**config.mk**
```make
export PLATFORM = asap7
export DESIGN_NAME = boot_loader_flat
export DESIGN_NICKNAME = d
export VERILOG_FILES = /design/src/rtl/boot_loader_pkg.sv /design/src/rtl/boot_loader_if.sv /design/src/rtl/boot_uart_rx.sv /design/src/rtl/boot_loader.sv /design/src/flat_wrapper.sv
export SDC_FILE = /design/constraint.sdc
export NUM_CORES = 1
export LEC_CHECK = 0
export ABC_CLOCK_PERIOD_IN_PS = 270
export BUFFER_PORTS_ARGS = -buffer_cell BUFx4_ASAP7_75t_R
export CAP_MARGIN = 20
export CORE_ASPECT_RATIO = 1.2
export CORE_MARGIN = 1.5
export CORE_UTILIZATION = 30
export CORNER = BC
export DETAILED_ROUTE_END_ITERATION = 7
export GPL_ROUTABILITY_DRIVEN = 0
export PLACE_DENSITY = 0.52
export RECOVER_POWER = 50
export SLEW_MARGIN = 40
export SYNTH_ARGS = -nofsm -noshare
export SYNTH_HDL_FRONTEND = slang
export SYNTH_SLANG_ARGS = --single-unit
```
**constraint.sdc**
```tcl
# times in ps, capacitances in fF
create_clock -name MAINCLK -period 270 [get_ports MAINCLK]
set_clock_uncertainty 5 [all_clocks]
set_input_delay 27 -clock MAINCLK [delete_from_list [all_inputs] [get_ports MAINCLK]]
set_output_delay 27 -clock MAINCLK [all_outputs]
set_load 1 [all_outputs]
```
**src/rtl/boot_loader_pkg.sv**
```systemverilog
// Shared types and constants for the serial boot loader.
// The optional inter-byte timeout is enabled with the BOOT_TIMEOUT_EN macro.
package boot_loader_pkg;

  localparam logic [7:0] BOOT_SYNC_BYTE = 8'hA5;
  localparam int         BOOT_ADDR_W    = 16;

  typedef enum logic [2:0] {
    ST_IDLE,
    ST_ADDR_H,
    ST_ADDR_L,
    ST_LEN_H,
    ST_LEN_L,
    ST_DATA,
    ST_CHK,
    ST_RUN
  } boot_state_e;

  typedef enum logic [1:0] {
    RX_IDLE,
    RX_START,
    RX_DATA,
    RX_STOP
  } rx_state_e;

  // A frame is in progress from the first header byte through the checksum.
  function automatic logic is_busy(boot_state_e s);
    return (s == ST_ADDR_H) || (s == ST_ADDR_L) || (s == ST_LEN_H) ||
           (s == ST_LEN_L)  || (s == ST_DATA)   || (s == ST_CHK);
  endfunction

endpackage

```
**src/rtl/boot_loader_if.sv**
```systemverilog
// Program-memory write port driven by the boot loader.
interface boot_loader_if;
  import boot_loader_pkg::*;

  logic                   MEM_WE;
  logic [BOOT_ADDR_W-1:0] MEM_ADDR;
  logic [7:0]             MEM_WDATA;

  modport master (output MEM_WE, output MEM_ADDR, output MEM_WDATA);
  modport slave  (input  MEM_WE, input  MEM_ADDR, input  MEM_WDATA);
endinterface

```
**src/rtl/boot_uart_rx.sv**
```systemverilog
// 8N1 UART receiver: 2-flop synchronizer, falling-edge start detect, mid-bit sampling.
module boot_uart_rx
  import boot_loader_pkg::*;
#(
  parameter int CLKS_PER_BIT = 16
) (
  input  logic       clk,
  input  logic       rst_n,
  input  logic       rx_in,
  output logic       byte_valid,
  output logic [7:0] byte_data,
  output logic       frame_err
);

  localparam int CNT_W = $clog2(CLKS_PER_BIT);
  localparam logic [CNT_W-1:0] HALF_M1 = CNT_W'(CLKS_PER_BIT / 2 - 1);
  localparam logic [CNT_W-1:0] FULL_M1 = CNT_W'(CLKS_PER_BIT - 1);

  logic       sync1_q, sync1_d;
  logic       sync2_q, sync2_d;
  logic       prev_q, prev_d;
  rx_state_e  state_q, state_d;
  logic [CNT_W-1:0] cnt_q, cnt_d;
  logic [2:0] bit_q, bit_d;
  logic [7:0] shift_q, shift_d;
  logic       valid_q, valid_d;
  logic       ferr_q, ferr_d;

  always_comb begin
    sync1_d = rx_in;
    sync2_d = sync1_q;
    prev_d  = sync2_q;
    state_d = state_q;
    cnt_d   = cnt_q + CNT_W'(1);
    bit_d   = bit_q;
    shift_d = shift_q;
    valid_d = 1'b0;
    ferr_d  = 1'b0;
    case (state_q)
      RX_IDLE: begin
        cnt_d = '0;
        // Falling edge only, so a line held low after a bad stop bit is not re-read as a start.
        if (prev_q && !sync2_q) state_d = RX_START;
      end
      RX_START: begin
        if (cnt_q == HALF_M1) begin
          cnt_d   = '0;
          bit_d   = '0;
          state_d = sync2_q ? RX_IDLE : RX_DATA;
        end
      end
      RX_DATA: begin
        if (cnt_q == FULL_M1) begin
          cnt_d   = '0;
          shift_d = {sync2_q, shift_q[7:1]};
          bit_d   = bit_q + 3'd1;
          if (bit_q == 3'd7) state_d = RX_STOP;
        end
      end
      RX_STOP: begin
        if (cnt_q == FULL_M1) begin
          cnt_d   = '0;
          state_d = RX_IDLE;
          valid_d = sync2_q;
          ferr_d  = !sync2_q;
        end
      end
      default: state_d = RX_IDLE;
    endcase
  end

  always_ff @(posedge clk or negedge rst_n) begin
    if (!rst_n) begin
      sync1_q <= 1'b1;
      sync2_q <= 1'b1;
      prev_q  <= 1'b1;
      state_q <= RX_IDLE;
      cnt_q   <= '0;
      bit_q   <= '0;
      shift_q <= '0;
      valid_q <= 1'b0;
      ferr_q  <= 1'b0;
    end else begin
      sync1_q <= sync1_d;
      sync2_q <= sync2_d;
      prev_q  <= prev_d;
      state_q <= state_d;
      cnt_q   <= cnt_d;
      bit_q   <= bit_d;
      shift_q <= shift_d;
      valid_q <= valid_d;
      ferr_q  <= ferr_d;
    end
  end

  assign byte_valid = valid_q;
  assign byte_data  = shift_q;
  assign frame_err  = ferr_q;

endmodule

```
**src/rtl/boot_loader.sv**
```systemverilog
// Frame FSM that loads a UART program image into memory and gates the CPU reset.
// Define BOOT_TIMEOUT_EN to abort frames stalled for TIMEOUT_CLKS between bytes.
module boot_loader
  import boot_loader_pkg::*;
#(
  parameter int CLKS_PER_BIT = 16,
  parameter int TIMEOUT_CLKS = 65536
) (
  input  logic          MAINCLK,
  input  logic          MAINRST,
  input  logic          RX_IN,
  output logic          CPU_RST,
  output logic          LOAD_BUSY,
  output logic          LOAD_ERR,
  boot_loader_if.master mem
);

  logic       byte_valid;
  logic [7:0] byte_data;
  logic       frame_err;

  boot_uart_rx #(.CLKS_PER_BIT(CLKS_PER_BIT)) u_rx (
    .clk       (MAINCLK),
    .rst_n     (MAINRST),
    .rx_in     (RX_IN),
    .byte_valid(byte_valid),
    .byte_data (byte_data),
    .frame_err (frame_err)
  );

  boot_state_e            state_q, state_d;
  logic [7:0]             sum_q, sum_d;
  logic [15:0]            len_q, len_d;
  logic [BOOT_ADDR_W-1:0] addr_q, addr_d;
  logic                   err_q, err_d;
  logic                   we_q, we_d;
  logic [BOOT_ADDR_W-1:0] maddr_q, maddr_d;
  logic [7:0]             wdata_q, wdata_d;
  logic                   busy;
  logic                   tmo_hit;

  assign busy = is_busy(state_q);

`ifdef BOOT_TIMEOUT_EN
  localparam int TMO_W = $clog2(TIMEOUT_CLKS + 1);
  logic [TMO_W-1:0] tmo_q, tmo_d;

  // Counts clocks since the last byte_valid, inclusive of that cycle.
  always_comb begin
    tmo_d = '0;
    if (byte_valid)  tmo_d = TMO_W'(1);
    else if (busy)   tmo_d = tmo_q + TMO_W'(1);
  end

  assign tmo_hit = busy && !byte_valid && (tmo_d == TMO_W'(TIMEOUT_CLKS));

  always_ff @(posedge MAINCLK or negedge MAINRST) begin
    if (!MAINRST) tmo_q <= '0;
    else          tmo_q <= tmo_d;
  end
`else
  assign tmo_hit = 1'b0;
`endif

  always_comb begin
    state_d = state_q;
    sum_d   = sum_q;
    len_d   = len_q;
    addr_d  = addr_q;
    err_d   = err_q;
    we_d    = 1'b0;
    maddr_d = maddr_q;
    wdata_d = wdata_q;
    if (byte_valid) begin
      if (state_q inside {ST_ADDR_H, ST_ADDR_L, ST_LEN_H, ST_LEN_L, ST_DATA})
        sum_d = sum_q + byte_data;
      case (state_q)
        ST_IDLE, ST_RUN: begin
          if (byte_data == BOOT_SYNC_BYTE) begin
            state_d = ST_ADDR_H;
            sum_d   = '0;
            err_d   = 1'b0;
            addr_d  = '0;
          end
        end
        ST_ADDR_H: begin
          addr_d  = {byte_data, addr_q[7:0]};
          state_d = ST_ADDR_L;
        end
        ST_ADDR_L: begin
          addr_d  = {addr_q[15:8], byte_data};
          state_d = ST_LEN_H;
        end
        ST_LEN_H: begin
          len_d   = {byte_data, 8'h00};
          state_d = ST_LEN_L;
        end
        ST_LEN_L: begin
          len_d   = {len_q[15:8], byte_data};
          state_d = ({len_q[15:8], byte_data} == 16'h0000) ? ST_CHK : ST_DATA;
        end
        ST_DATA: begin
          we_d    = 1'b1;
          maddr_d = addr_q;
          wdata_d = byte_data;
          addr_d  = addr_q + 16'd1;
          len_d   = len_q - 16'd1;
          if (len_q == 16'd1) state_d = ST_CHK;
        end
        ST_CHK: begin
          if (byte_data == sum_q) begin
            state_d = ST_RUN;
          end else begin
            state_d = ST_IDLE;
            err_d   = 1'b1;
          end
        end
        default: state_d = ST_IDLE;
      endcase
    end else if ((frame_err && busy) || tmo_hit) begin
      state_d = ST_IDLE;
      err_d   = 1'b1;
    end
  end

  always_ff @(posedge MAINCLK or negedge MAINRST) begin
    if (!MAINRST) begin
      state_q <= ST_IDLE;
      sum_q   <= '0;
      len_q   <= '0;
      addr_q  <= '0;
      err_q   <= 1'b0;
      we_q    <= 1'b0;
      maddr_q <= '0;
      wdata_q <= '0;
    end else begin
      state_q <= state_d;
      sum_q   <= sum_d;
      len_q   <= len_d;
      addr_q  <= addr_d;
      err_q   <= err_d;
      we_q    <= we_d;
      maddr_q <= maddr_d;
      wdata_q <= wdata_d;
    end
  end

  assign CPU_RST       = (state_q == ST_RUN);
  assign LOAD_BUSY     = busy;
  assign LOAD_ERR      = err_q;
  assign mem.MEM_WE    = we_q;
  assign mem.MEM_ADDR  = maddr_q;
  assign mem.MEM_WDATA = wdata_q;

endmodule

```
**src/flat_wrapper.sv**
```systemverilog
// flat-port wrapper written by rule: the top's interface ports become plain ports
module boot_loader_flat import boot_loader_pkg::*;
#(
  parameter int CLKS_PER_BIT = 16,
  parameter int TIMEOUT_CLKS = 65536
)
  (MAINCLK, MAINRST, RX_IN, CPU_RST, LOAD_BUSY, LOAD_ERR, mem_MEM_WE, mem_MEM_ADDR, mem_MEM_WDATA);
  boot_loader_if mem_i ();
  input  logic MAINCLK;
  input  logic MAINRST;
  input  logic RX_IN;
  output logic CPU_RST;
  output logic LOAD_BUSY;
  output logic LOAD_ERR;
  output wire logic [$bits(mem_i.MEM_WE)-1:0] mem_MEM_WE;
  output wire logic [$bits(mem_i.MEM_ADDR)-1:0] mem_MEM_ADDR;
  output wire logic [$bits(mem_i.MEM_WDATA)-1:0] mem_MEM_WDATA;
  assign mem_MEM_WE = mem_i.MEM_WE;
  assign mem_MEM_ADDR = mem_i.MEM_ADDR;
  assign mem_MEM_WDATA = mem_i.MEM_WDATA;
  boot_loader #(.CLKS_PER_BIT(CLKS_PER_BIT), .TIMEOUT_CLKS(TIMEOUT_CLKS)) u_core (.MAINCLK(MAINCLK), .MAINRST(MAINRST), .RX_IN(RX_IN), .CPU_RST(CPU_RST), .LOAD_BUSY(LOAD_BUSY), .LOAD_ERR(LOAD_ERR), .mem(mem_i));
endmodule
```
# Yosys cells after proc, flatten, opt, wreduce, memory -nomap -nowiden
# Cells that the tools add are included.
word_totals:
  inputBits: 3
  register_bits: 91
  output_inout_bits: 28
  wordCells: 120
classes:
  bitwise: 3
  eq_ne: 26
  n_addsub: 5
  reduce_logical: 30
  n_mux: 37
ops:
  columns: ["operator", "count"]
  rows:
  - ["$pmux W16 S4", 1]
  - ["$pmux W16 S3", 1]
  - ["$mux W8", 3]
  - ["$mux W3", 7]
  - ["$pmux W3 S7", 1]
  - ["$add A16 B1 Y16 const B", 1]
  - ["$eq A16 B1 Y1 const B", 1]
  - ["$logic_not A16 Y1", 1]
  - ["$mux W16", 1]
  - ["$sub A16 B1 Y16 const B", 1]
  - ["$eq A3 B3 Y1 const B", 5]
  - ["$mux W2", 7]
  - ["$pmux W4 S3", 1]
  - ["$reduce_and A4 Y1", 3]
  - ["$mux W1", 10]
  - ["$ne A2 B2 Y1 const B", 5]
  - ["$reduce_and A3 Y1", 3]
  - ["$reduce_bool A3 Y1", 3]
  - ["$add A8 B8 Y8", 1]
  - ["$eq A8 B8 Y1", 1]
  - ["$eq A8 B8 Y1 const B", 1]
  - ["$mux W4", 2]
  - ["$pmux W2 S4", 1]
  - ["$eq A3 B2 Y1 const B", 2]
  - ["24 further kinds", 38]

# Logic depth before layout (Yosys ltp)
# Gate-level depths: netlist of run 1.
logic_depth:
  ltp_word: 9
  mapped_depth: 8
  mapped_depth_nobuf: 7

# Modules after synthesis
# A second synthesis of run 1 with hierarchy kept.
unflattened:
  hier_cells: 602
  hier_area_um2: 81.663
by_module_without_submodules:
  columns: ["mod", "seq_area_each_um2", "area_each_um2", "instances", "cells_per_inst"]
  rows:
  - ["boot_loader", 26.157, 66.397, 1, 503]
  - ["boot_uart_rx", 8.340, 15.265, 1, 99]

# Worst setup path after synthesis of run 1
# Ideal clock, no wire load.
synth_path:
  path_kind: "reg2reg"
  startpoint: "register u_core.u_rx.shift_q[1] (netlist: u_core.u_rx.byte_data[1])"
  endpoint: "register u_core.sum_q[5]"
  stages_incl_launch_ff: 7
  required_ps: 250.1
  arrival_ps: 225.9
  setup_time_ps: 14.9
  period_less_slack_ps: 245.8
  path_buffers: 0
  setup_slack_ps: 24.2
  cell_sequence: "DFFASRHQNx1 > OA211x2 > OR4x2 > AOI221x1 > OR5x1 > AND4x1 > AO221x1"
synth_via:
  elab_chain_len: 4
  word_cells_on_any_way: 5
  cone_classes: "add/sub (1); eq/ne (1); mux (3)"
synth_lines:
  columns: ["item", "line_no", "text"]
  rows:
  - ["from (decl)", "boot_uart_rx.sv:25", "logic [7:0] shift_q, shift_d;"]
  - ["from (signal assigned)", "boot_uart_rx.sv:90", "shift_q <= shift_d;"]
  - ["$add A8 B8 Y8", "boot_loader.sv:76", "sum_d = sum_q + byte_data;"]
  - ["$mux W8", "boot_loader.sv:75", "if (state_q inside {ST_ADDR_H, ST_ADDR_L, ST_LEN_H, ST_LEN_L, ST_DATA})"]
  - ["$mux W8", "boot_loader.sv:79", "if (byte_data == BOOT_SYNC_BYTE) begin"]
  - ["$mux W8 *", "boot_loader.sv:77", "case (state_q)"]
  - ["to (signal assigned)", "boot_loader.sv:138", "sum_q <= sum_d;"]
  - ["to (decl)", "boot_loader.sv:32", "logic [7:0] sum_q, sum_d;"]
# Mark *: on every way between the ends. The rest lies on a longest branch, timed or not.
# A chain may end at the register's enable or synchronous reset.

# Final worst setup path of run 1
layout_path:
  startpoint: "register u_core.sum_q[2]"
  endpoint: "register u_core.sum_q[5]"
layout_via:
  elab_chain_len: 4
layout_lines:
  columns: ["item", "line_no"]
  rows:
  - ["$add A8 B8 Y8 *", "boot_loader.sv:76"]
  - ["$mux W8 *", "boot_loader.sv:75"]
  - ["$mux W8", "boot_loader.sv:79"]
  - ["$mux W8 *", "boot_loader.sv:77"]
# Marks and branches as above.

==> results of run 1 <==
-- cells in the final DEF (no fill, tap or decap), types with 2 or more instances in the layout --
master	instances
NAND2x1_ASAP7_75t_R	42
OR4x1_ASAP7_75t_R	5
AO22x1_ASAP7_75t_R	9
OR5x1_ASAP7_75t_R	4
INVx5_ASAP7_75t_R	2
AOI21x1_ASAP7_75t_R	9
BUFx4_ASAP7_75t_R	38
OA21x2_ASAP7_75t_R	58
AND3x1_ASAP7_75t_R	22
NOR3x1_ASAP7_75t_R	3
OAI21x1_ASAP7_75t_R	10
TIEHIx1_ASAP7_75t_R	91
BUFx2_ASAP7_75t_R	8
XOR2x2_ASAP7_75t_R	11
NOR2x1_ASAP7_75t_R	22
AND4x1_ASAP7_75t_R	8
MAJx2_ASAP7_75t_R	3
NAND3x1_ASAP7_75t_R	2
OA211x2_ASAP7_75t_R	6
INVx4_ASAP7_75t_R	3
AO32x1_ASAP7_75t_R	27
AOI22x1_ASAP7_75t_R	4
DFFASRHQNx1_ASAP7_75t_R	91
OAI22x1_ASAP7_75t_R	5
OA31x2_ASAP7_75t_R	3
XNOR2x2_ASAP7_75t_R	3
BUFx3_ASAP7_75t_R	20
BUFx6f_ASAP7_75t_R	2
AO221x1_ASAP7_75t_R	7
INVx1_ASAP7_75t_R	80
OR2x2_ASAP7_75t_R	20
AND2x2_ASAP7_75t_R	17
AO21x1_ASAP7_75t_R	44
OR3x1_ASAP7_75t_R	24
AND5x1_ASAP7_75t_R	3
-- cell families (layout without fill, tap and decap cells) --
logic type               count (synthesis)  in the layout  synth area share [%]
AO/OA/AOI/OAI                          187            187                  25.9
XOR/XNOR                                14             14                  2.78
adder cells (fa/ha/maj)                  4              4                 0.740
buffers and inverters                  116            154                  7.88
flip-flops                              91             91                  42.7
other                                    1             91                0.0541
AND/OR/NAND/NOR                        175            175                  20.0
-- tightest hold or removal path, cell delays in order --
cell and delay (ps):
BUFx2_ASAP7_75t_R 10, BUFx2_ASAP7_75t_R 12, BUFx4_ASAP7_75t_R 17, BUFx2_ASAP7_75t_R 13
-- worst min path at each step --
stage,start,to,slack (ps),depth (start not counted)
after floorplan,MAINRST,u_core.u_rx.prev_d,-4,0
after global placement,u_core.u_rx.sync1_q,u_core.u_rx.prev_d,26,1
after detailed placement,u_core.u_rx.sync1_q,u_core.u_rx.prev_d,27,1
after CTS,RX_IN,u_core.u_rx.sync1_q,8,4
after global routing,RX_IN,u_core.u_rx.sync1_q,7,4
final,RX_IN,u_core.u_rx.sync1_q,10,4
-- layer usage --
metal / share of wire (%) / vias up / routed length [µm]
M1: - / 2202 / -
M2: 38 / 3373 / 668
M3: 54 / 278 / 942
M4: 6.2 / 31 / 109
M5: 1.5 / 0 / 27
M6: 0 / 0 / 0
M7: 0 / - / 0
-- registers in the layout, summed over array words and instances, names as in the netlist, 2 cells and up --
name	count
u_core.addr_q	16
u_core.len_q	16
u_core.mem.MEM_ADDR	16
u_core.mem.MEM_WDATA	8
u_core.sum_q	8
u_core.u_rx.byte_data	8
u_core.u_rx.cnt_q	4
u_core.state_q	3
u_core.u_rx.bit_q	3
u_core.u_rx.state_q	2
-- per-stage QoR --
stage / total power [mW] / cells / instance area (µm²)
floorplan: 0.520 / 678 / 84.8
global placement: 0.550 / 827 / 91.0
detailed placement: 0.553 / 827 / 91.0
CTS: 0.853 / 848 / 93.0
global route: 0.878 / 848 / 92.9
finish: 0.843 / 848 / 92.9
-- repair_timing --
item	CTS	global route
hold buffers	6	0
setup buffers	0	0
hold endpoints to repair	31	0
-- area by class of cell --
type | instances | area [µm²]
clock inverter | 5 | 0.467
timing repair buffer | 59 | 5.58
sequential | 91 | 34.5
tie | 91 | 3.98
tap | 132 | 3.85
multi-input combinational | 380 | 39.9
inverter | 80 | 3.50
fill | 1321 | 174
clock buffer | 10 | 1.09
-- power breakdown --
part | leakage, nW | total [mW] | switching (mW) | internal, mW
combinational | 40.2 | 0.180 | 0.0957 | 0.0838
clock | 1.20 | 0.298 | 0.189 | 0.110
sequential | 9.20 | 0.365 | 0.0399 | 0.325
==> out/qor.log, run 1 <==
[drt] via total after detailed routing 5884
[worst_setup_path] cell with the largest stage delay on the worst path DFFASRHQNx1_ASAP7_75t_R
[drt] DRC violations left 0
[clocking] number of levels the H-tree was split into 3
[global_route] fraction of M3 tracks used by global routing 12.4%
[finish] Finished Core Util 34.8%
[floorplanning] Initial Util 30.3%
[place] port bufs 30
[timing] post-route fraction of the period consumed by the critical path 93.3%
[floorplanning] Chip Width 18.0 µm
[job] max-capacitance violation count 0
[drt] average routed wire per standard cell 2.06 µm
[yosys] dominant cells by area after synthesis DFFASRHQNx1_ASAP7_75t_R 43%, OA21x2_ASAP7_75t_R 7.3%, AO21x1_ASAP7_75t_R 4.8%
[global_route] final global-route overflow total 0
[worst_setup_path] Crit Reg-Reg Endpoint u_core.sum_q[5]
[outcome] status complete, no violations
[yosys] Synth cell types 43
[finish] Layout Area Growth over Synthesis 14.9%
[finish] layout cell share with drive strength beyond 1 28.1%
[timing] final-layout worst hold slack 9.77 ps
[global_route] GRT Overall Usage 5.69%
[yosys] number of storage elements in the synthesis netlist 91
[timing] Tmin final 252 ps
[floorplanning] number of core rows 66
[drt] 1st-iter DRT viols 154
[clocking] Skew-Pair Late Insertion Delay 51 ps
[timing] number of failing hold endpoints at the final stage 0
[global_route] vias in the first global route 5412
[yosys] cell accounting for the most synthesized area DFFASRHQNx1_ASAP7_75t_R
[worst_setup_path] critical path endpoint u_core.sum_q[5]
[timing] max-slew headroom at the worst pin 33.9%
[clocking] clock root buffer master BUFx4_ASAP7_75t_R
[worst_setup_path] worst reg-to-reg path cell count 6
[min_path] path class of the lowest-slack min-delay path input port to flop
[worst_setup_path] worst stage delay on the critical path 62 ps
[finish] Antenna Diode Count 0
[clocking] number of buffers created by CTS 9
[global_route] global routing's busiest layer M2
[yosys] leading cell type by number of instances after synthesis DFFASRHQNx1_ASAP7_75t_R
[worst_setup_path] Worst setup EP type flop
[timing] crit path setup slack, layout 18.2 ps
[global_route] Global Route M2 Usage 12.7%
[finish] NumNets Final 716
[yosys] Post-synth top flop DFFASRHQNx1_ASAP7_75t_R
[worst_setup_path] startpoint of the most critical setup path u_core.sum_q[2]
[yosys] most common library cells after synthesis 91 x DFFASRHQNx1_ASAP7_75t_R, 80 x INVx1_ASAP7_75t_R, 58 x OA21x2_ASAP7_75t_R
[yosys] synthesized area per cell 0.137 µm²
[yosys] share of the yosys chip area belonging to registers 42.7%
[drt] Detailed Routing Iterations Pass 1 4
[place] HPWL reported at the end of detailed placement 1230 µm
[worst_setup_path] setup slack, reg-to-reg 18 ps
[power] static power due to leakage 50.6 nW
[timing] setup repair after global routing missed its margin no
[worst_setup_path] Worst path top cell family by delay simple AND/OR/NAND/NOR gates
[worst_setup_path] Crit path required time 302 ps
[worst_setup_path] buffer and inverter count on the worst path 0
[worst_setup_path] Worst Path Arrival 284 ps
[worst_setup_path] start-to-end type of the worst setup path flop to flop
[power] Worst IR Drop VDD 3.76 mV
[drt] Antenna Nets Post-Route 0
[yosys] Post-synth ARST share 100%
[timing] final setup violation count 0
[worst_setup_path] worst r2r src u_core.sum_q[2]
[yosys] number of warning messages in the yosys log 1
[worst_setup_path] worst-path maximum fanout 7
[place] post-placement setup slack 22.6 ps
[floorplanning] Top-Level Pins 31
[drt] Detailed Route WL 1750 µm
[yosys] proportion of netlist area held by the largest area contributor 42.7%
[timing] Slew Limit Fails 0
[global_route] maximum number of pins on one net before global-route repair 56
[timing] transition time at the pin with the least slew margin 212 ps
[clocking] Clock Sink Count 91
[power] PwrDens 9080 nW/µm²
[worst_setup_path] CP Cell Sequence OA222x2 -> OR4x2 -> AOI221x1 -> OR5x1 -> AND4x1 -> AO221x1
[worst_setup_path] Setup crit start kind flop
[drt] via count normalized by instance count 6.94
[floorplanning] Die Height 21.0 µm
[worst_setup_path] Stages on worst setup path 6
[timing] Fin Setup TNS 0 ps
[timing] Highest Clock Rate 3970 MHz
[floorplanning] die footprint 377 µm²
[floorplanning] core region area 267 µm²
[clocking] CTS tree built
[clocking] Gates resized, CTS repair 0
[yosys] gate count of the mapped netlist 588
[global_route] wire length of the first global-routing pass 2790 µm
[clocking] CTS max path bufs 2
[global_route] global-route track usage on M4 1.01%
[yosys] Syn Std Cell Area 80.8 µm²
[clocking] clock-pin slew of the registers on the worst-case setup and hold paths 22 ps
Note: power is estimated with default switching activity, not from simulation.
==> run 2: changes to the inputs <==
- ABC_CLOCK_PERIOD_IN_PS: 270 -> 220
- CELL_PAD_IN_SITES_DETAIL_PLACEMENT: default -> 1
- CELL_PAD_IN_SITES_GLOBAL_PLACEMENT: default -> 1
- PLACE_DENSITY: 0.52 -> 0.62
- SETUP_SLACK_MARGIN: default -> 5.0
- clock period: 270 -> 220 ps (I/O delays scaled with it)
==> run 2 against run 1 <==
The run now ends with negative setup slack unresolved; critical path depth grew 2; final cell count grew 9.2%; combinational power rose by 57%; sequential power increased by 17%; register-to-register slack lost 25 ps; global-route usage grew 0.70 points; first-iteration DRC count down 16%; clock power is 27% higher; cell area up 8.8%; clock-buffer cell count is the same; sequential cell count unchanged; non-clock buffer count increased by 77; critical path type unchanged.
==> out/qor.log, run 2 (same netlist as run 1, synthesis figures left out) <==
[timing] transition time at the pin with the least slew margin 101 ps [-111 ps]
[power] fraction of power consumed by the clock network 34.7% [-0.7 points]
[drt] via total after detailed routing 6381 [+8.4%]
[power] overall power 1.09 mW [+29%]
[power] fraction of power consumed by combinational cells 26.0% [+4.7 points]
[timing] post-route fraction of the period consumed by the critical path 103% [+9.8 points]
[timing] setup repair after global routing missed its margin yes
[clocking] CTS tree built
[finish] final std cells w/o fill 926 [+9.2%]
[worst_setup_path] Worst Path Arrival 268 ps [-17 ps]
[timing] Slew Limit Fails 0 [unchanged]
[timing] final setup violation count 7 [+7]
[drt] via count normalized by instance count 6.89 [-0.69%]
[global_route] wire length of the first global-routing pass 3120 µm [+12%]
[outcome] failing checks negative setup slack
[worst_setup_path] Crit path required time 261 ps [-41 ps]
[drt] Detailed Routing Iterations Pass 1 4 [unchanged]
[floorplanning] Top-Level Pins 31 [unchanged]
[worst_setup_path] cell with the largest stage delay on the worst path DFFASRHQNx1_ASAP7_75t_R
[drt] Detailed Route WL 2020 µm [+15%]
[floorplanning] die footprint 377 µm² [unchanged]
[place] placed instance count 879 [+6.3%]
[clocking] clock-pin slew of the registers on the worst-case setup and hold paths 21 ps [about the same]
[floorplanning] Chip Width 18.0 µm [unchanged]
[worst_setup_path] start-to-end type of the worst setup path flop to flop
[power] Worst IR Drop VDD 3.29 mV [-13%]
[power] net switching share of the total power 37.7% [-0.78 points]
[global_route] GRT Overall Usage 6.38% [+0.70 points]
[clocking] number of buffers created by CTS 9 [unchanged]
[floorplanning] Initial Util 30.3% [unchanged]
[worst_setup_path] Worst setup EP type flop
[drt] Antenna Nets Post-Route 0 [unchanged]
[finish] NumNets Final 794 [+11%]
[worst_setup_path] worst stage delay on the critical path 45 ps [-17 ps]
[worst_setup_path] CP dominant cell by count OA31x2_ASAP7_75t_R
[place] post-placement setup slack -8.83 ps [-31.5 ps]
[clocking] clock root buffer master BUFx4_ASAP7_75t_R
[worst_setup_path] CP Cell Sequence BUFx3 -> OA222x2 -> OA31x2 -> AOI221x1 -> BUFx6f -> OA31x2 -> OR5x1 -> OA211x2
[clocking] number of levels the H-tree was split into 3 [unchanged]
[outcome] status finished with violations
[timing] Tmin final 227 ps [-25.1 ps]
[finish] layout cell share with drive strength beyond 1 36.8% [+8.7 points]
[floorplanning] number of core rows 66 [unchanged]
[timing] Fin Setup TNS -16.4 ps [-16.4 ps]
[power] internal cell power 0.677 mW [+31%]
[power] PwrDens 10800 nW/µm² [+18%]
[place] HPWL reported at the end of detailed placement 1440 µm [+17%]
[clocking] CTS max path bufs 2 [unchanged]
[power] static power due to leakage 63.7 nW [+26%]
[floorplanning] Die Height 21.0 µm [unchanged]
[timing] final-layout worst hold slack 5.47 ps [-4.30 ps]
[floorplanning] core region area 267 µm² [unchanged]
[clocking] Clock Sink Count 91 [unchanged]
[drt] DRC violations left 0 [unchanged]
[global_route] vias in the first global route 6039 [+12%]
[timing] crit path setup slack, layout -6.65 ps [-24.9 ps]
[timing] number of failing hold endpoints at the final stage 0 [unchanged]
[finish] top library cells by usage in the layout, fill and taps aside 91 x DFFASRHQNx1_ASAP7_75t_R, 91 x TIEHIx1_ASAP7_75t_R, 85 x BUFx3_ASAP7_75t_R, 78 x INVx1_ASAP7_75t_R, 58 x OA21x2_ASAP7_75t_R
[clocking] Skew-Pair Late Insertion Delay 51 ps [about the same]
[worst_setup_path] worst-path maximum fanout 6 [-1]
[worst_setup_path] worst reg-to-reg path cell count 8 [+2]
[timing] Highest Clock Rate 4410 MHz [+11%]
[drt] 1st-iter DRT viols 129 [-16%]
[job] max-capacitance violation count 0 [unchanged]
[min_path] number of instances on the worst hold path 4 [unchanged]
[worst_setup_path] Setup crit start kind flop
[place] port bufs 30 [unchanged]
[global_route] final global-route overflow total 0 [unchanged]
[finish] Layout Area Growth over Synthesis 25.0%
[power] switching power of the nets 0.409 mW [+26%]
[power] Sequential Power Share 39.4% [-3.9 points]
[drt] average routed wire per standard cell 2.18 µm [+5.6%]
[global_route] maximum number of pins on one net before global-route repair 28 [-50%]
[min_path] path class of the lowest-slack min-delay path input port to flop
[finish] Antenna Diode Count 0 [unchanged]
[timing] max-slew headroom at the worst pin 68.6% [+35 points]
==> run 2: cell count changes in the layout (fill, tap and decap cells not counted), moves of 3 or more <==
cell	change
AND3x2_ASAP7_75t_R	+3
BUFx3_ASAP7_75t_R	+65
BUFx6f_ASAP7_75t_R	+7
AND3x1_ASAP7_75t_R	-3
BUFx2_ASAP7_75t_R	+4
==> run 2: final timing paths <==
check,startpoint,to,slack [ps]
max in group asynchronous,MAINRST,u_core.len_q[15],125
min in group asynchronous,MAINRST,u_core.u_rx.state_q[1],14
min reg2reg,u_core.u_rx.sync1_q,u_core.u_rx.prev_d,26
max,u_core.sum_q[0],u_core.sum_q[7],-7
min,RX_IN,u_core.u_rx.sync1_q,5
max reg2reg,u_core.sum_q[0],u_core.sum_q[7],-7
==> run 2: power by group through the flow <==
stage               combinational, mW  sequential (mW)  clock, mW
CTS                             0.281            0.428      0.383
global placement                0.267            0.440          0
floorplan                       0.196            0.443          0
finish                          0.282            0.428      0.377
global route                    0.296            0.430      0.399
detailed placement              0.271            0.441          0
==> run 2: layout make-up <==
cell class,instances,area [µm²]
clock buffer,10,1.15
clock inverter,5,0.437
fill,1614,166
inverter,80,3.53
multi-input combinational,381,40.8
sequential,91,34.5
tap,132,3.85
tie,91,3.98
timing repair buffer,136,12.8
==> run 2: worst max-delay path: cells and delay by family, from the launching register on <==
family	cells	cell delay [ps]
AND/OR/NAND/NOR	1	32
AO/OA/AOI/OAI	5	104
buffers and inverters	2	35
flip-flops	1	45
==> run 2: metrics by stage <==
stage | instance area, µm² | utilization [%]
5_1_grt | 101 | 37.9
4_1_cts | 99.2 | 37.2
6_report | 101 | 37.9
3_5_place_dp | 96.1 | 36.0
3_3_place_gp | 96.1 | 36.0
2_1_floorplan | 85.0 | -
==> run 2: timing repair <==
action / CTS / global route
gates resized for setup: 2 / 16
setup endpoints to repair: 16 / 29
hold buffers: 7 / 0
gates cloned: 0 / 3
setup buffers: 10 / 12
pin swaps: 17 / 12
hold endpoints to repair: 39 / 0
==> run 2: layer usage <==
metal	GRT usage, %	routed length (µm)	vias to the layer above
M1	-	-	2360
M2	13.7	763	3698
M3	14.5	1110	288
M4	0.900	104	35
M5	1.47	40	0
M6	0	0	0
M7	0	0	-
==> run 3: changes to the inputs <==
- ABC_CLOCK_PERIOD_IN_PS: 220 -> 190
- CORE_UTILIZATION: 30 -> 40
- PLACE_DENSITY: 0.62 -> 0.76
- clock period: 220 -> 190 ps (I/O delays scaled with it)
==> run 3 against run 2 <==
The flow still finishes with violations (negative setup slack); routed wire length increased by 4.7%; fmax increased by 1.5%; die area decreased by 21%; critical endpoint is now u_core.sum_q[5].
==> out/qor.log, run 3 (same netlist as run 1, synthesis figures left out) <==
[drt] DRC violations left 0 [unchanged]
[finish] layout cell share with drive strength beyond 1 44.5% [+7.7 points]
[worst_setup_path] CP Cell Sequence OA211x2 -> OR4x2 -> AOI221x1 -> BUFx6f -> OR5x1 -> AND4x1 -> AO221x1
[clocking] Skew-Pair Late Insertion Delay 52 ps [about the same]
[drt] via total after detailed routing 6652 [+4.2%]
[worst_setup_path] worst-path maximum fanout 4 [-2]
[worst_setup_path] worst reg-to-reg path cell count 7 [-1]
[global_route] GRT Overall Usage 8.59% [+2.2 points]
[drt] Antenna Nets Post-Route 0 [unchanged]
[drt] Detailed Route WL 2110 µm [+4.7%]
[power] Worst IR Drop VDD 4.10 mV [+25%]
[min_path] launch point of the worst hold path RX_IN
[clocking] number of buffers created by CTS 9 [unchanged]
[min_path] path class of the lowest-slack min-delay path input port to flop
[worst_setup_path] Crit Reg-Reg Endpoint u_core.sum_q[5]
[timing] Slew Limit Fails 0 [unchanged]
[floorplanning] Die Height 18.6 µm [-11%]
[worst_setup_path] cell with the largest stage delay on the worst path DFFASRHQNx1_ASAP7_75t_R
[min_path] Worst Hold Endpoint u_core.u_rx.sync1_q
[timing] max-slew headroom at the worst pin 55.3% [-13 points]
[finish] Antenna Diode Count 0 [unchanged]
[clocking] CTS max path bufs 2 [unchanged]
[floorplanning] number of core rows 57 [-14%]
[place] placed instance count 909 [+3.4%]
[place] HPWL reported at the end of detailed placement 1460 µm [+1.3%]
[finish] NumNets Final 858 [+8.1%]
[worst_setup_path] worst r2r src u_core.sum_q[1]
[power] static power due to leakage 76.9 nW [+21%]
[timing] crit path setup slack, layout -33.3 ps [-26.6 ps]
[timing] Highest Clock Rate 4480 MHz [+1.5%]
[drt] average routed wire per standard cell 2.17 µm [-0.35%]
[worst_setup_path] setup slack, reg-to-reg -33 ps [-27 ps]
[global_route] maximum number of pins on one net before global-route repair 41 [+46%]
[place] port bufs 30 [unchanged]
[worst_setup_path] Worst setup EP type flop
[floorplanning] core region area 199 µm² [-25%]
[power] overall power 1.26 mW [+16%]
[outcome] failing checks negative setup slack
[job] max-capacitance violation count 0 [unchanged]
[worst_setup_path] Worst path top cell family by delay simple AND/OR/NAND/NOR gates
[worst_setup_path] start-to-end type of the worst setup path flop to flop
[timing] final setup violation count 69 [+62]
[power] PwrDens 11500 nW/µm² [+7.4%]
[global_route] wire length of the first global-routing pass 3330 µm [+6.8%]
[global_route] vias in the first global route 6509 [+7.8%]
[worst_setup_path] buffer and inverter count on the worst path 1 [-1]
[clocking] Clock Sink Count 91 [unchanged]
[worst_setup_path] Setup crit start kind flop
[floorplanning] die footprint 297 µm² [-21%]
[worst_setup_path] worst stage delay on the critical path 51 ps [+6 ps]
[timing] number of failing hold endpoints at the final stage 0 [unchanged]
[floorplanning] Top-Level Pins 31 [unchanged]
[timing] final-layout worst hold slack 13.0 ps [+7.51 ps]
[drt] via count normalized by instance count 6.84 [-0.79%]
[drt] M2 WL 745 µm [-2.4%]
[clocking] clock root buffer master BUFx4_ASAP7_75t_R
[drt] 1st-iter DRT viols 203 [+57%]
[floorplanning] Chip Width 16.0 µm [-11%]
[clocking] number of levels the H-tree was split into 3 [unchanged]
[drt] Detailed Routing Iterations Pass 1 4 [unchanged]
[finish] final std cells w/o fill 973 [+5.1%]
[drt] M3 WL 1200 µm [+7.9%]
[outcome] status finished with violations
[worst_setup_path] Worst Path Arrival 258 ps [-10 ps]
[worst_setup_path] Crit path required time 224 ps [-37 ps]
[min_path] number of instances on the worst hold path 5 [+1]
[global_route] final global-route overflow total 0 [unchanged]
[timing] post-route fraction of the period consumed by the critical path 118% [+14 points]
[clocking] CTS tree built
[timing] Tmin final 223 ps [-3.36 ps]
[timing] transition time at the pin with the least slew margin 143 ps [+42.5 ps]
[timing] setup repair after global routing missed its margin yes
[clocking] clock-pin slew of the registers on the worst-case setup and hold paths 22 ps [about the same]
[finish] top library cells by usage in the layout, fill and taps aside 133 x BUFx3_ASAP7_75t_R, 91 x DFFASRHQNx1_ASAP7_75t_R, 91 x TIEHIx1_ASAP7_75t_R, 74 x INVx1_ASAP7_75t_R, 58 x OA21x2_ASAP7_75t_R
[finish] Layout Area Growth over Synthesis 34.9%
[finish] most common cell after layout, fill and taps aside BUFx3_ASAP7_75t_R
[drt] M4 wire len 140 µm [+35%]
[floorplanning] Initial Util 40.5% [+10 points]
[run 3: cell types whose count changed in the layout (fill, tap and decap cells not counted), sizes merged]
| cell | delta |
|---|---|
| BUF | +63 |
| INV | +1 |
| AND3 | +1 |
[run 3: how the worst max path moves through the flow]
stage,cells after the start,endpoint,startpoint,slack (ps)
4_1_cts,7,u_core.sum_q[5],u_core.sum_q[1],-33
5_1_grt,8,u_core.sum_q[7],u_core.u_rx.byte_data[2],-38
2_1_floorplan,6,u_core.sum_q[7],u_core.u_rx.byte_data[1],-50
3_3_place_gp,8,u_core.sum_q[5],u_core.u_rx.byte_data[2],-37
6_report,7,u_core.sum_q[5],u_core.sum_q[1],-33
3_5_place_dp,8,u_core.sum_q[5],u_core.u_rx.byte_data[2],-42
[run 3: per-layer routing]
metal	vias to the layer above	track usage, %	share of wire (%)
M7	-	0	0
M6	0	0	0
M5	0	1.43	1.4
M4	34	1.45	6.6
M3	327	20.4	57
M2	3800	17.8	35
M1	2491	-	-
[run 3: stage by stage]
step / setup WS, ps / cell area [µm²] / util, % / setup TNS (ps)
after global routing: -38.1 / 109 / 54.7 / -1604
after floorplan: -50.5 / 86.5 / - / -405
final: -33.3 / 109 / 54.7 / -1312
after CTS: -33.1 / 108 / 54.0 / -1212
after detailed placement: -42.4 / 101 / 50.4 / -1259
after global placement: -36.7 / 101 / 50.4 / -1118
[run 3: worst register-to-register path, stage delays in order (launching register included)]
cell and delay (ps):
DFFASRHQNx1_ASAP7_75t_R 51, OA211x2_ASAP7_75t_R 37, OR4x2_ASAP7_75t_R 32, AOI221x1_ASAP7_75t_R 16, BUFx6f_ASAP7_75t_R 17, OR5x1_ASAP7_75t_R 17
AND4x1_ASAP7_75t_R 22, AO221x1_ASAP7_75t_R 15
[run 3: area by class of cell]
type / instances / area, µm²
Multi-Input combinational cell: 382 / 42.5
Timing Repair Buffer: 198 / 19.4
Sequential cell: 91 / 34.5
Clock buffer: 11 / 1.06
Inverter: 80 / 3.69
Timing Repair inverter: 1 / 0.117
Clock inverter: 5 / 0.452
Tap cell: 114 / 3.32
Tie cell: 91 / 3.98
Fill cell: 1375 / 90.4
[run 3: timing repair]
| action | in CTS | in global routing |
|---|---|---|
| setup buffers | 29 | 7 |
| setup endpoints to repair | 71 | 71 |
| hold buffers | 8 | 1 |
| pin swaps | 49 | 19 |
| endpoints found under the hold margin | 44 | 1 |
| gates resized for setup | 59 | 19 |
| gates cloned | 8 | 0 |
[run 3: power by group]
group | leakage, nW | switching (mW) | internal, mW
combinational | 66.5 | 0.187 | 0.171
clock | 1.11 | 0.271 | 0.145
sequential | 9.20 | 0.0239 | 0.462
